### src/rtl/pc_seq_pkg.sv
// Shared types, constants and helpers for the PC fetch sequencer and its
// next-PC datapath.
package pc_seq_pkg;

  typedef enum logic [1:0] {
    S_BOOT,
    S_REQ,
    S_HOLD
  } seqState_t;

  localparam logic [31:0] PC_INCR         = 32'd4;
  localparam logic [31:0] ADDR_ALIGN_MASK = 32'hFFFF_FFFC;

  // Jump target keeps the 256 MB region of the sequential PC.
  function automatic logic [31:0] jump_target(input logic [31:0] pc4,
                                              input logic [25:0] index);
    return {pc4[31:28], index, 2'b00};
  endfunction

endpackage

### src/rtl/pc_fetch_sequencer_next_pc_calc.sv
// Combinational next-PC selection: taken branch over jump over sequential.
module next_pc_calc
  import pc_seq_pkg::*;
(
  input  logic [31:0] instr_pc,
  input  logic        branch,
  input  logic        alu_zero,
  input  logic [31:0] branch_offset,
  input  logic        jump,
  input  logic [25:0] jump_index,
  output logic [31:0] next_pc
);

  logic [31:0] pc4;

  always_comb begin
    pc4     = instr_pc + PC_INCR;
    next_pc = pc4;
    if (branch && alu_zero) begin
      next_pc = pc4 + {branch_offset[29:0], 2'b00};
    end else if (jump) begin
      next_pc = jump_target(pc4, jump_index);
    end
  end

endmodule

### src/rtl/pc_fetch_sequencer.sv
// Handshaked fetch controller: owns the PC, requests instruction memory and
// holds each fetched word until the downstream stage accepts it.
module pc_fetch_sequencer
  import pc_seq_pkg::*;
#(
  parameter int unsigned RESET_SETTLE = 1,
  parameter int unsigned CNT_W        = 32
) (
  input  logic             clk,
  input  logic             rst,
  input  logic [31:0]      start_pc,
  output logic             imem_req,
  output logic [31:0]      imem_addr,
  input  logic             imem_ready,
  input  logic [31:0]      imem_rdata,
  output logic             instr_valid,
  output logic [31:0]      instr,
  output logic [31:0]      instr_pc,
  input  logic             instr_accept,
  input  logic             branch,
  input  logic             alu_zero,
  input  logic [31:0]      branch_offset,
  input  logic             jump,
  input  logic [25:0]      jump_index,
  output logic [CNT_W-1:0] fetch_count
);

  localparam logic [3:0] BOOT_INIT = 4'(RESET_SETTLE - 1);

  seqState_t   state;
  logic [3:0]  bootCnt;
  logic [31:0] pc;
  logic [31:0] nextPc;

  next_pc_calc u_nextPc (
    .instr_pc      (instr_pc),
    .branch        (branch),
    .alu_zero      (alu_zero),
    .branch_offset (branch_offset),
    .jump          (jump),
    .jump_index    (jump_index),
    .next_pc       (nextPc)
  );

  // pc only changes while no request is outstanding, so the address is stable.
  assign imem_addr = pc;

  always_ff @(posedge clk) begin
    if (rst) begin
      state       <= S_BOOT;
      bootCnt     <= BOOT_INIT;
      pc          <= '0;
      imem_req    <= 1'b0;
      instr_valid <= 1'b0;
      instr       <= '0;
      instr_pc    <= '0;
      fetch_count <= '0;
    end else begin
      case (state)
        S_BOOT: begin
          if (bootCnt == 4'd0) begin
            pc       <= start_pc & ADDR_ALIGN_MASK;
            imem_req <= 1'b1;
            state    <= S_REQ;
          end else begin
            bootCnt <= bootCnt - 4'd1;
          end
        end
        S_REQ: begin
          if (imem_ready) begin
            instr       <= imem_rdata;
            instr_pc    <= pc;
            instr_valid <= 1'b1;
            imem_req    <= 1'b0;
            state       <= S_HOLD;
          end
        end
        S_HOLD: begin
          if (instr_accept) begin
            fetch_count <= fetch_count + CNT_W'(1);
            instr_valid <= 1'b0;
            pc          <= nextPc;
            imem_req    <= 1'b1;
            state       <= S_REQ;
          end
        end
        default: begin
          state    <= S_BOOT;
          bootCnt  <= BOOT_INIT;
          imem_req <= 1'b0;
        end
      endcase
    end
  end

endmodule

### config.mk
export PLATFORM = ihp-sg13g2
export DESIGN_NAME = pc_fetch_sequencer
export DESIGN_NICKNAME = d
export VERILOG_FILES = /design/src/rtl/pc_seq_pkg.sv /design/src/rtl/pc_fetch_sequencer_next_pc_calc.sv /design/src/rtl/pc_fetch_sequencer.sv
export SDC_FILE = /design/constraint.sdc
export NUM_CORES = 1
export LEC_CHECK = 0
export BUFFER_PORTS_ARGS = -buffer_cell sg13g2_buf_2
export CELL_PAD_IN_SITES_DETAIL_PLACEMENT = 1
export CELL_PAD_IN_SITES_GLOBAL_PLACEMENT = 2
export CORE_MARGIN = 20
export CORE_UTILIZATION = 35
export CTS_CLUSTER_SIZE = 7
export DETAILED_ROUTE_END_ITERATION = 8
export MAX_ROUTING_LAYER = Metal4
export PLACE_DENSITY = 0.93
export SKIP_CTS_REPAIR_TIMING = 1
export SKIP_LAST_GASP = 1
export SLEW_MARGIN = 20
export SYNTH_ARGS = -nofsm -noshare
export SYNTH_HDL_FRONTEND = slang
export SYNTH_HIERARCHICAL = 1
export SYNTH_SLANG_ARGS = --single-unit
export TNS_END_PERCENT = 20
### constraint.sdc
create_clock -name clk -period 4.1 [get_ports clk]
set_input_delay 0.41 -clock clk [delete_from_list [all_inputs] [get_ports clk]]
set_output_delay 0.41 -clock clk [all_outputs]
set_load 0.02 [all_outputs]
Word level (Yosys, flattened, before mapping)
Cells that the tools add are included.
{"block": "classes", "add_sub_neg": 4, "eq_ne": 6, "mux": 18, "n_bitwise": 1, "reduce_logical": 12}
{"operator": "two-way mux 32 bit", "n": 3}
{"operator": "case mux 32 bit (2 select lines)", "n": 1}
{"operator": "adder 32 x 1 -> 32 bit (second input constant)", "n": 1}
{"operator": "adder 32 x 3 -> 32 bit (second input constant)", "n": 1}
{"operator": "adder 32 bit", "n": 1}
{"operator": "two-way mux 28 bit", "n": 1}
{"operator": "AND reduction 3 bit", "n": 3}
{"operator": "!= test 2 bit (second input constant)", "n": 4}
{"operator": "case mux 4 bit (2 select lines)", "n": 1}
{"operator": "two-way mux 2 bit", "n": 3}
{"operator": "case mux 2 bit (3 select lines)", "n": 1}
{"operator": "AND reduction 2 bit", "n": 3}
{"operator": "two-way mux 1 bit", "n": 5}
{"operator": "zero test 4 bit", "n": 1}
{"operator": "two-way mux 4 bit", "n": 1}
{"operator": "nonzero test 2 bit", "n": 2}
{"operator": "subtractor 4 x 1 -> 4 bit (second input constant)", "n": 1}
{"operator": "case mux 1 bit (3 select lines)", "n": 1}
{"operator": "== test 2 x 1 -> 1 bit (second input constant)", "n": 1}
{"operator": "== test 2 bit (second input constant)", "n": 1}
{"operator": "zero test 2 bit", "n": 1}
{"operator": "case mux 1 bit (2 select lines)", "n": 1}
{"operator": "OR reduction 2 bit", "n": 1}
{"operator": "logical AND 1 bit", "n": 1}
{"operator": "NOT 1 bit", "n": 1}
{"block": "word_totals", "register_bits": 136, "input_bits": 129, "out_inout_bits": 130, "wordCells": 49}

Longest topological paths before layout
Gate-level depths: netlist of run 1.
{"block": "depth", "depth_word": 5, "depth_mapped": 27, "mapped_depth_nobuf": 21}

By module
Netlist of run 1, hierarchy kept.
{"mod": "pc_fetch_sequencer", "instances": 1, "cells_per_inst": 705, "area_each_um2": 12111.0, "seq_area_each_um2": 6613.5}
{"mod": "next_pc_calc", "instances": 1, "cells_per_inst": 579, "area_each_um2": 6072.5, "seq_area_each_um2": 0.0}

Worst setup path before layout of run 1
Ideal clock, no wire load.
{"block": "synth_timing", "kind": "register to register", "from": "register instr_pc[5]", "to": "register pc[31] (netlist: imem_addr[31])", "setup_time_ns": 0.129, "arrival_ns": 3.418, "slack_ns": 0.553, "stages_incl_launch_ff": 26, "path_buffers": 4, "period_less_slack_ns": 3.547, "cell_sequence": "dfrbpq_1 > buf_8 > and4_1 > buf_8 > and4_1 > buf_4 > and4_1 > buf_8 > nand4_1 > nor3_2 > xor2_1 > nand3b_1 > or2_1 > nor4_1 > a21oi_1 > o21ai_1 > a21oi_1 > nor4_1 > a221oi_1 > nor4_2 > a21o_1 > nand4_1 > nor4_2 > mux2_1 > nor3_1 > nor3_1"}
{"block": "synth_via", "elab_chain_len": 5}
{"element": "start, declared", "line": "pc_fetch_sequencer.sv:18", "rtl": "output logic [31:0] instr_pc,"}
{"element": "start signal, assigned", "line": "pc_fetch_sequencer.sv:72", "rtl": "instr_pc <= pc;"}
{"element": "adder 32 x 3 -> 32 bit (*)", "line": "pc_fetch_sequencer_next_pc_calc.sv:17", "rtl": "pc4 = instr_pc + PC_INCR;"}
{"element": "adder 32 bit", "line": "pc_fetch_sequencer_next_pc_calc.sv:20", "rtl": "next_pc = pc4 + {branch_offset[29:0], 2'b00};"}
{"element": "two-way mux 32 bit (*)", "line": "pc_fetch_sequencer_next_pc_calc.sv:19", "rtl": "if (branch && alu_zero) begin"}
{"element": "named net nextPc[31]", "line": "pc_fetch_sequencer.sv:33", "rtl": "logic [31:0] nextPc;"}
{"element": "two-way mux 32 bit (*)", "line": "pc_fetch_sequencer.sv:79", "rtl": "if (instr_accept) begin"}
{"element": "case mux 32 bit (2 select lines) (*)", "line": "pc_fetch_sequencer.sv:59", "rtl": "case (state)"}
{"element": "end signal, assigned", "line": "pc_fetch_sequencer.sv:62", "rtl": "pc <= start_pc & ADDR_ALIGN_MASK;"}
{"element": "end signal, assigned", "line": "pc_fetch_sequencer.sv:82", "rtl": "pc <= nextPc;"}
{"element": "end, declared", "line": "pc_fetch_sequencer.sv:32", "rtl": "logic [31:0] pc;"}
Mark *: on every way through the listed nets, which the timed path passes. The rest lies on a longest branch. The select of a mux whose other input is x is not followed.
A chain may end at the register's enable or synchronous reset.

Final worst setup path of run 1
{"block": "layout_timing", "from": "register instr_pc[3]", "to": "register pc[31] (netlist: imem_addr[31])"}
Same word-level chain as after synthesis.

==> results.txt, run 1 <==
The flow ran to the end, but the final reports show violations. The checks that failed: max-fanout violations. The number of global-route vias before repair is 10800. The routing layer with the top usage in global route is Metal2.

The count of buffers from port buffering came out at 254. In the post-route analysis, the smallest setup slack over all paths is 0.248 ns. The number of max-slew violations in the final report is 0. The overall routed net length came out at 51100 µm. STA classifies the critical path endpoint as a flip-flop. The number of instances in the synthesized netlist is 1284. The total via count in the routed design is 10100. The final setup violation count is 0. The number of H-tree levels is 5. The clock network fraction of design power is 38.5%. The post-detailed-route DRC marker count is 0. The total of warnings raised by yosys came out at 4. The clock network latency to the later pin of the worst-skew pair is 0.37 ns. The peak supply drop came out at 2.71 mV. The Metal2 track utilization from global routing came out at 23.5%. The layout has 3754 filler cells. The area share of the largest cell type after synthesis is 36.4%. TritonCTS built the clock tree.

The count of clock tree sinks is 135. The HPWL reported at the end of detailed placement is 41400 µm. The worst endpoint data arrival time came out at 4.09 ns.

The slack of the worst reg-to-reg path came out at 0.25 ns. The largest buffer count on any clock path came out at 3. The largest net degree at the start of global routing came out at 17.

The peak clock frequency supported by timing came out at 0.260 GHz. The initial antenna violation count is 0. The mean cell area of the mapped netlist came out at 14.2 µm². The CTS clock-pin slew for the worst setup and hold paths is 0.03 ns. The die extent in x came out at 268 µm. STA puts the critical path data required time at 4.34 ns. The first detailed-routing pass ran for 4 iterations.

The number of max-cap violations is 0. The mapped netlist covers 18200 µm². The root buffer cell chosen for the clock tree is sg13g2_buf_8. For the pin with the worst max-slew slack, the measured transition is 0.319 ns. After global routing the overflow that remains totals 0. The layout net count is 1869. The first-pass GRT wire length is 77000 µm. The number of buffers created by CTS is 49.

The global-route usage over all layers is 12.6%. The maximum fanout along the worst path is 8. The switching fraction of total power is 22.5%. The launching element type of the critical path is a flip-flop.

The area growth from synthesis to layout is 25.9%. The critical path is of the reg2reg type. The power per cell area came out at 188 nW/µm². The biggest area contributor in the post-synthesis netlist is sg13g2_dfrbpq_1. The number of different library cells used by synthesis comes to 35.

Sequential cells account for 46.1% of the total power. The synthesis-stage register bit count is 135. For this design the total switching power over the nets is 971 µW. Among all flip-flop cells after synthesis, the most frequent one is sg13g2_dfrbpq_1. For the finished layout, the period the worst path requires is 3.85 ns. The floorplan step defined a die boundary enclosing 71800 µm². The Metal3 usage in global routing came out at 14.1%. The cell leakage power is 1.68 µW. The min-delay analysis places its worst path in the category in2reg. After floorplanning, the core was sized to cover 50700 µm². The floorplan die height came out at 268 µm. The number of tap instances is 0. The proportion of synthesized chip area in sequential cells came out at 36.4%.

Per report_power, the combinational group accounts for 15.5% of the total. Cells with a size suffix above 1 make up 19.9% of the layout. The number of antenna diodes in the final layout is 0. The number of antenna-violating nets in the routed design is 0. The post-route fraction of the period consumed by the critical path is 93.9%.

The mean number of vias per cell came out at 5.81. The detailed-route wire length per cell came out at 29.3 µm. Counting instances in the post-synthesis netlist gives the leading cell types as 202 x sg13g2_nand2_1, 165 x sg13g2_a21oi_1, 135 x sg13g2_dfrbpq_1, 84 x sg13g2_nor3_1, 83 x sg13g2_nor2_1. The worst max-slew margin expressed relative to the limit is 87.3%. The setup skew after layout came out at 0.0104 ns. The routability congestion estimate from global placement came out at 0.698. The utilization of the core after routing is 45.1%. The I/O pin count came out at 259.

Among all cell types in the netlist, the one instantiated most often is sg13g2_nand2_1. The final number of hold-violating endpoints is 0. In the global route stage, Metal4 resource usage came out at 0%.

Before CTS, the worst setup slack after placement is 0.0432 ns. The max-fanout violation count is 1. The starting DRC count in detailed routing is 474. The initial cell density of the core came out at 35.8%.

The count of standard-cell rows came out at 59. Internal power comes to 3340 µW. Sorting the synthesized cells by area gives the leading types as sg13g2_dfrbpq_1 36%, sg13g2_a21oi_1 8.2%, sg13g2_nand2_1 8.1%.
## layout make-up
cell class / count / area, µm² / area share (%)
Multi-Input combinational cell: 1002 / 10300 / 45.1
Sequential cell: 135 / 6610 / 28.9
Tie cell: 135 / 980 / 4.28
Clock inverter: 7 / 38.1 / 0.166
Timing Repair Buffer: 379 / 3230 / 14.1
Clock buffer: 49 / 1500 / 6.57
Inverter: 38 / 207 / 0.904
## power by group through the flow
stage	combinational (µW)	sequential (µW)	clock, µW
after floorplan	372	2030	0
after global placement	642	2000	0
after detailed placement	662	2000	0
after CTS	667	1990	1690
after global routing	740	1990	1760
final	668	1980	1660
## through the flow
step           TNS [ns]  power (µW)  area, µm²  hold slack [ns]  cells
4_1_cts               0        4340      22600            0.185   1723
3_5_place_dp          0        2660      21100            0.286   1667
5_1_grt         -0.0851        4500      22900            0.165   1745
2_1_floorplan         0        2400      19200            0.257   1418
3_3_place_gp          0        2640      21100            0.275   1667
6_report              0        4310      22900            0.211   1745
## cells in the final DEF (no fill, tap or decap), drive strengths merged, types with 25 or more instances in the layout
cell	count
nand3	29
tiehi	135
nor2	83
xnor2	71
inv	45
mux2	65
nand2	202
dfrbpq	135
o21ai	65
nor3	95
a21oi	167
nor4	25
buf	428
nor2b	32
## per-layer routing
metal | wire length, µm | share of wire, % | vias up
Metal4 | 812 | 1.6 | 0
Metal2 | 28100 | 55 | 4689
Metal1 | - | - | 5295
Metal5 | 0 | 0 | -
Metal3 | 22100 | 43 | 148
## worst max-delay path, cell delays in order, from the launching register on
cell,delay (ns)
sg13g2_dfrbpq_1,0.22
sg13g2_buf_1,0.20
sg13g2_nand2_1,0.12
sg13g2_a221oi_1,0.16
sg13g2_buf_2,0.12
sg13g2_o21ai_1,0.06
sg13g2_a221oi_1,0.17
sg13g2_buf_2,0.12
sg13g2_a221oi_1,0.14
sg13g2_nor4_2,0.23
sg13g2_a21oi_2,0.15
sg13g2_nor4_2,0.20
sg13g2_nor4_2,0.09
sg13g2_buf_2,0.11
sg13g2_o21ai_1,0.11
sg13g2_a21oi_1,0.15
sg13g2_nor3_2,0.11
sg13g2_buf_2,0.13
sg13g2_nor4_1,0.06
sg13g2_nor4_1,0.21
sg13g2_nor4_2,0.12
sg13g2_buf_1,0.09
sg13g2_o21ai_1,0.05
sg13g2_nand4_1,0.17
sg13g2_nor4_2,0.17
sg13g2_mux2_1,0.13
sg13g2_nor3_1,0.03
sg13g2_nor3_1,0.09
## path summary, 6_finish.rpt
| path | start | end | cells after the start |
|---|---|---|---|
| max | instr_pc[3] | imem_addr[31] | 27 |
| min | imem_rdata[0] | instr[0] | 3 |
| max reg2reg | instr_pc[3] | imem_addr[31] | 27 |
| min reg2reg | instr[16] | instr[16] | 2 |
## flip-flops by register name, indices dropped and copies added, names as in the netlist
name         cells
instr_pc        32
instr           32
imem_addr       32
instr_valid      1
state            2
bootCnt          4
fetch_count     32
## cell families (layout without fill, tap and decap cells)
family | count (synthesis) | count (layout) | share of synthesized area, %
AOI/OAI and AO/OA | 270 | 270 | 14.3
xor gates and xnor gates | 93 | 93 | 7.42
buffers and inverters | 146 | 473 | 7.21
DFF | 135 | 135 | 36.4
muxes | 65 | 65 | 6.49
other | 1 | 135 | 0.0399
and+or+nand+nor | 574 | 574 | 28.2
Note: power is estimated with default switching activity, not from simulation.
==> inputs of run 2 (changes only) <==
Settings changed: RECOVER_POWER from default to 50.
==> results.txt, run 2 (synthesis results as in run 1) <==
The run finished, with violations left. The final reports fail on max-fanout violations. In this run the critical register-to-register path is captured at imem_addr[31]. The switching component of the power is 970 µW (about the same).

The Metal3 usage in global routing came out at 14.1% (unchanged). The overall routed net length is 51000 µm (about the same). The transition time at the pin with the least slew margin is 0.311 ns (-0.00826 ns). The detailed-route wire length per cell came to 29.2 µm (about the same).

The number of standard cells in the layout, taps in and fillers out came out at 1745 (unchanged). The worst max-slew margin expressed relative to the limit came out at 87.6% (+0.33 points). The library cell used most frequently in the layout, excluding fill and tap cells, is sg13g2_buf_1. The clock network fraction of design power is 38.7% (+0.2 points). The internal portion of total power came out at 3320 µW (-0.53%).

The Metal4 track demand over resource in global routing is 0% (unchanged). The number of detailed-routing iterations run before antenna repair was 4 (unchanged). The floorplan die height came out at 268 µm (unchanged).

The initial antenna violation count came out at 0 (unchanged). The first-pass GRT wire length is 77000 µm (unchanged). The initial cell density of the core came out at 35.8% (unchanged). The layout overhead on the synthesized area came out at 24.7%.

The peak clock frequency supported by timing came out at 0.256 GHz (-1.3%). The post-route minimum period came to 3.90 ns (+0.0508 ns). The max-fanout violation count came out at 1 (unchanged). Metal2 is the most crowded layer. The switching fraction of total power came to 22.6% (+0.088 points). The part of the total power dissipated in sequential elements is 46.2% (about the same). The area of the core region came out at 50700 µm² (unchanged).

The HPWL reported at the end of detailed placement is 41400 µm (unchanged). The largest net degree at the start of global routing came out at 17 (unchanged). The I/O pin count is 259 (unchanged).

The mean number of vias per cell came out at 5.83 (+0.43%). The cell leakage power is 1.68 µW (about the same). The number of global-route vias before repair came out at 10800 (unchanged). The layout net count came out at 1869 (unchanged). The number of buffers created by CTS is 49 (unchanged). The data required time of the worst path is 4.34 ns (about the same). The CTS root buffer is sg13g2_buf_8.

The number of tap instances was 0 (unchanged). The combinational cell fraction of total power is 15.1% (-0.4 points). TritonCTS built the clock tree. The Metal2 track utilization from global routing is 23.5% (unchanged). The most critical setup path has its endpoint at imem_addr[31].

The critical path is of the reg2reg type. The number of max-cap violations is 0 (unchanged). The peak supply drop is 2.49 mV (-8.2%). The count of clock tree sinks is 135 (unchanged). The count of buffers from port buffering is 254 (unchanged). The worst endpoint data arrival time came to 4.14 ns (+0.05 ns).

The post-route fraction of the period consumed by the critical path is 95.2% (+1.2 points). The power per cell area is 189 nW/µm² (+0.49%). The number of max-slew violations in the final report is 0 (unchanged). The path category of the worst min-delay check is in2reg. The routability congestion estimate from global placement came out at 0.698 (unchanged). The ratio of cells with drive above 1 in the final layout is 13.4% (-6.5 points). The total via count in the routed design came out at 10200 (+0.43%). The number of diodes is 0 (unchanged).

The post-detailed-route DRC marker count came out at 0 (unchanged). The die outline area is 71800 µm² (unchanged). The setup skew after layout came to 0.0106 ns (+0.000230 ns). The placed instance count is 1667 (unchanged). STA classifies the critical path startpoint as a flip-flop. The number of antenna-violating nets in the routed design is 0 (unchanged).

The depth of the worst register-to-register path is 27 (unchanged). The critical path capture point type is a flip-flop. In the layout the commonest cells are 230 x sg13g2_buf_1, 200 x sg13g2_nand2_1, 164 x sg13g2_a21oi_1. The CTS clock-pin slew for the worst setup and hold paths is 0.03 ns (about the same). The slack of the worst reg-to-reg path was 0.20 ns (-0.05 ns). The die extent in x came to 268 µm (unchanged).

The total overflow reported by the global router came to 0 (unchanged). The worst flop-to-flop path startpoint is instr_pc[3]. The clock network latency to the later pin of the worst-skew pair was 0.37 ns (about the same). The starting DRC count in detailed routing is 469 (-1.1%). The number of H-tree levels was 5 (unchanged). The count of standard-cell rows came out at 59 (unchanged). The final setup violation count is 0 (unchanged). The filler cell count in the final layout was 3792 (+1.0%). The maximum fanout along the worst path is 8 (unchanged). The utilization of the core after routing is 44.7% (-0.41 points). In this run the worst setup path begins at instr_pc[3]. The largest buffer count on any clock path is 3 (unchanged). The global-route usage over all layers is 12.6% (unchanged).

The final number of hold-violating endpoints is 0 (unchanged).
==> run 2: worst max-delay path, cell delays in order, from the launching register on <==
cell	delay (ns)
sg13g2_dfrbpq_1	0.22
sg13g2_buf_1	0.20
sg13g2_nand2_1	0.12
sg13g2_a221oi_1	0.16
sg13g2_buf_2	0.12
sg13g2_o21ai_1	0.06
sg13g2_a221oi_1	0.17
sg13g2_buf_2	0.12
sg13g2_a221oi_1	0.14
sg13g2_nor4_2	0.24
sg13g2_a21oi_2	0.15
sg13g2_nor4_2	0.20
sg13g2_nor4_2	0.09
sg13g2_buf_2	0.11
sg13g2_o21ai_1	0.11
sg13g2_a21oi_1	0.16
sg13g2_nor3_2	0.11
sg13g2_buf_2	0.13
sg13g2_nor3_1	0.05
sg13g2_nor4_1	0.22
sg13g2_nor4_2	0.13
sg13g2_buf_1	0.10
sg13g2_o21ai_1	0.05
sg13g2_nand4_1	0.17
sg13g2_nor4_2	0.17
sg13g2_mux2_1	0.13
sg13g2_nor3_1	0.03
sg13g2_nor3_1	0.09
==> run 2: how the worst min path moves through the flow <==
stage          slack [ns]            from  cells after the start         end
5_1_grt              0.17   imem_rdata[2]                      3    instr[2]
3_5_place_dp         0.29      bootCnt[3]                      2  bootCnt[3]
6_report             0.21  imem_rdata[26]                      3   instr[26]
2_1_floorplan        0.26      bootCnt[3]                      2  bootCnt[3]
4_1_cts              0.19   imem_rdata[1]                      3    instr[1]
3_3_place_gp         0.28      bootCnt[3]                      2  bootCnt[3]
==> run 2: power groups by stage <==
stage	logic [µW]	clock network (µW)	registers [µW]
finish	649	1660	1980
global route	721	1760	1990
CTS	667	1690	1990
detailed placement	662	0	2000
global placement	642	0	2000
floorplan	372	0	2030
==> run 2: stage by stage <==
step | instance area, µm² | hold slack [ns] | setup slack (ns) | TNS [ns] | power (µW)
2_1_floorplan | 19200 | 0.257 | 0.553 | 0 | 2400
3_3_place_gp | 21100 | 0.275 | 0.224 | 0 | 2640
3_5_place_dp | 21100 | 0.286 | 0.0432 | 0 | 2660
4_1_cts | 22600 | 0.185 | 0.0321 | 0 | 4340
5_1_grt | 22700 | 0.165 | -0.0458 | -0.0847 | 4480
6_report | 22700 | 0.211 | 0.198 | 0 | 4290
==> run 2: layout make-up <==
type                       count  area [µm²]  share of cell area (%)
multi-input combinational   1002       10300                    45.5
clock buffer                  49        1500                    6.63
tie                          135         980                    4.32
clock inverter                 7        38.1                   0.168
sequential                   135        6610                    29.2
timing repair buffer         379        3030                    13.3
inverter                      38         207                   0.912
==> run 2: metal layers <==
metal / vias to the layer above / wire length (µm)
Metal5: - / 0
Metal1: 5302 / -
Metal3: 171 / 22100
Metal4: 0 / 1140
Metal2: 4703 / 27800
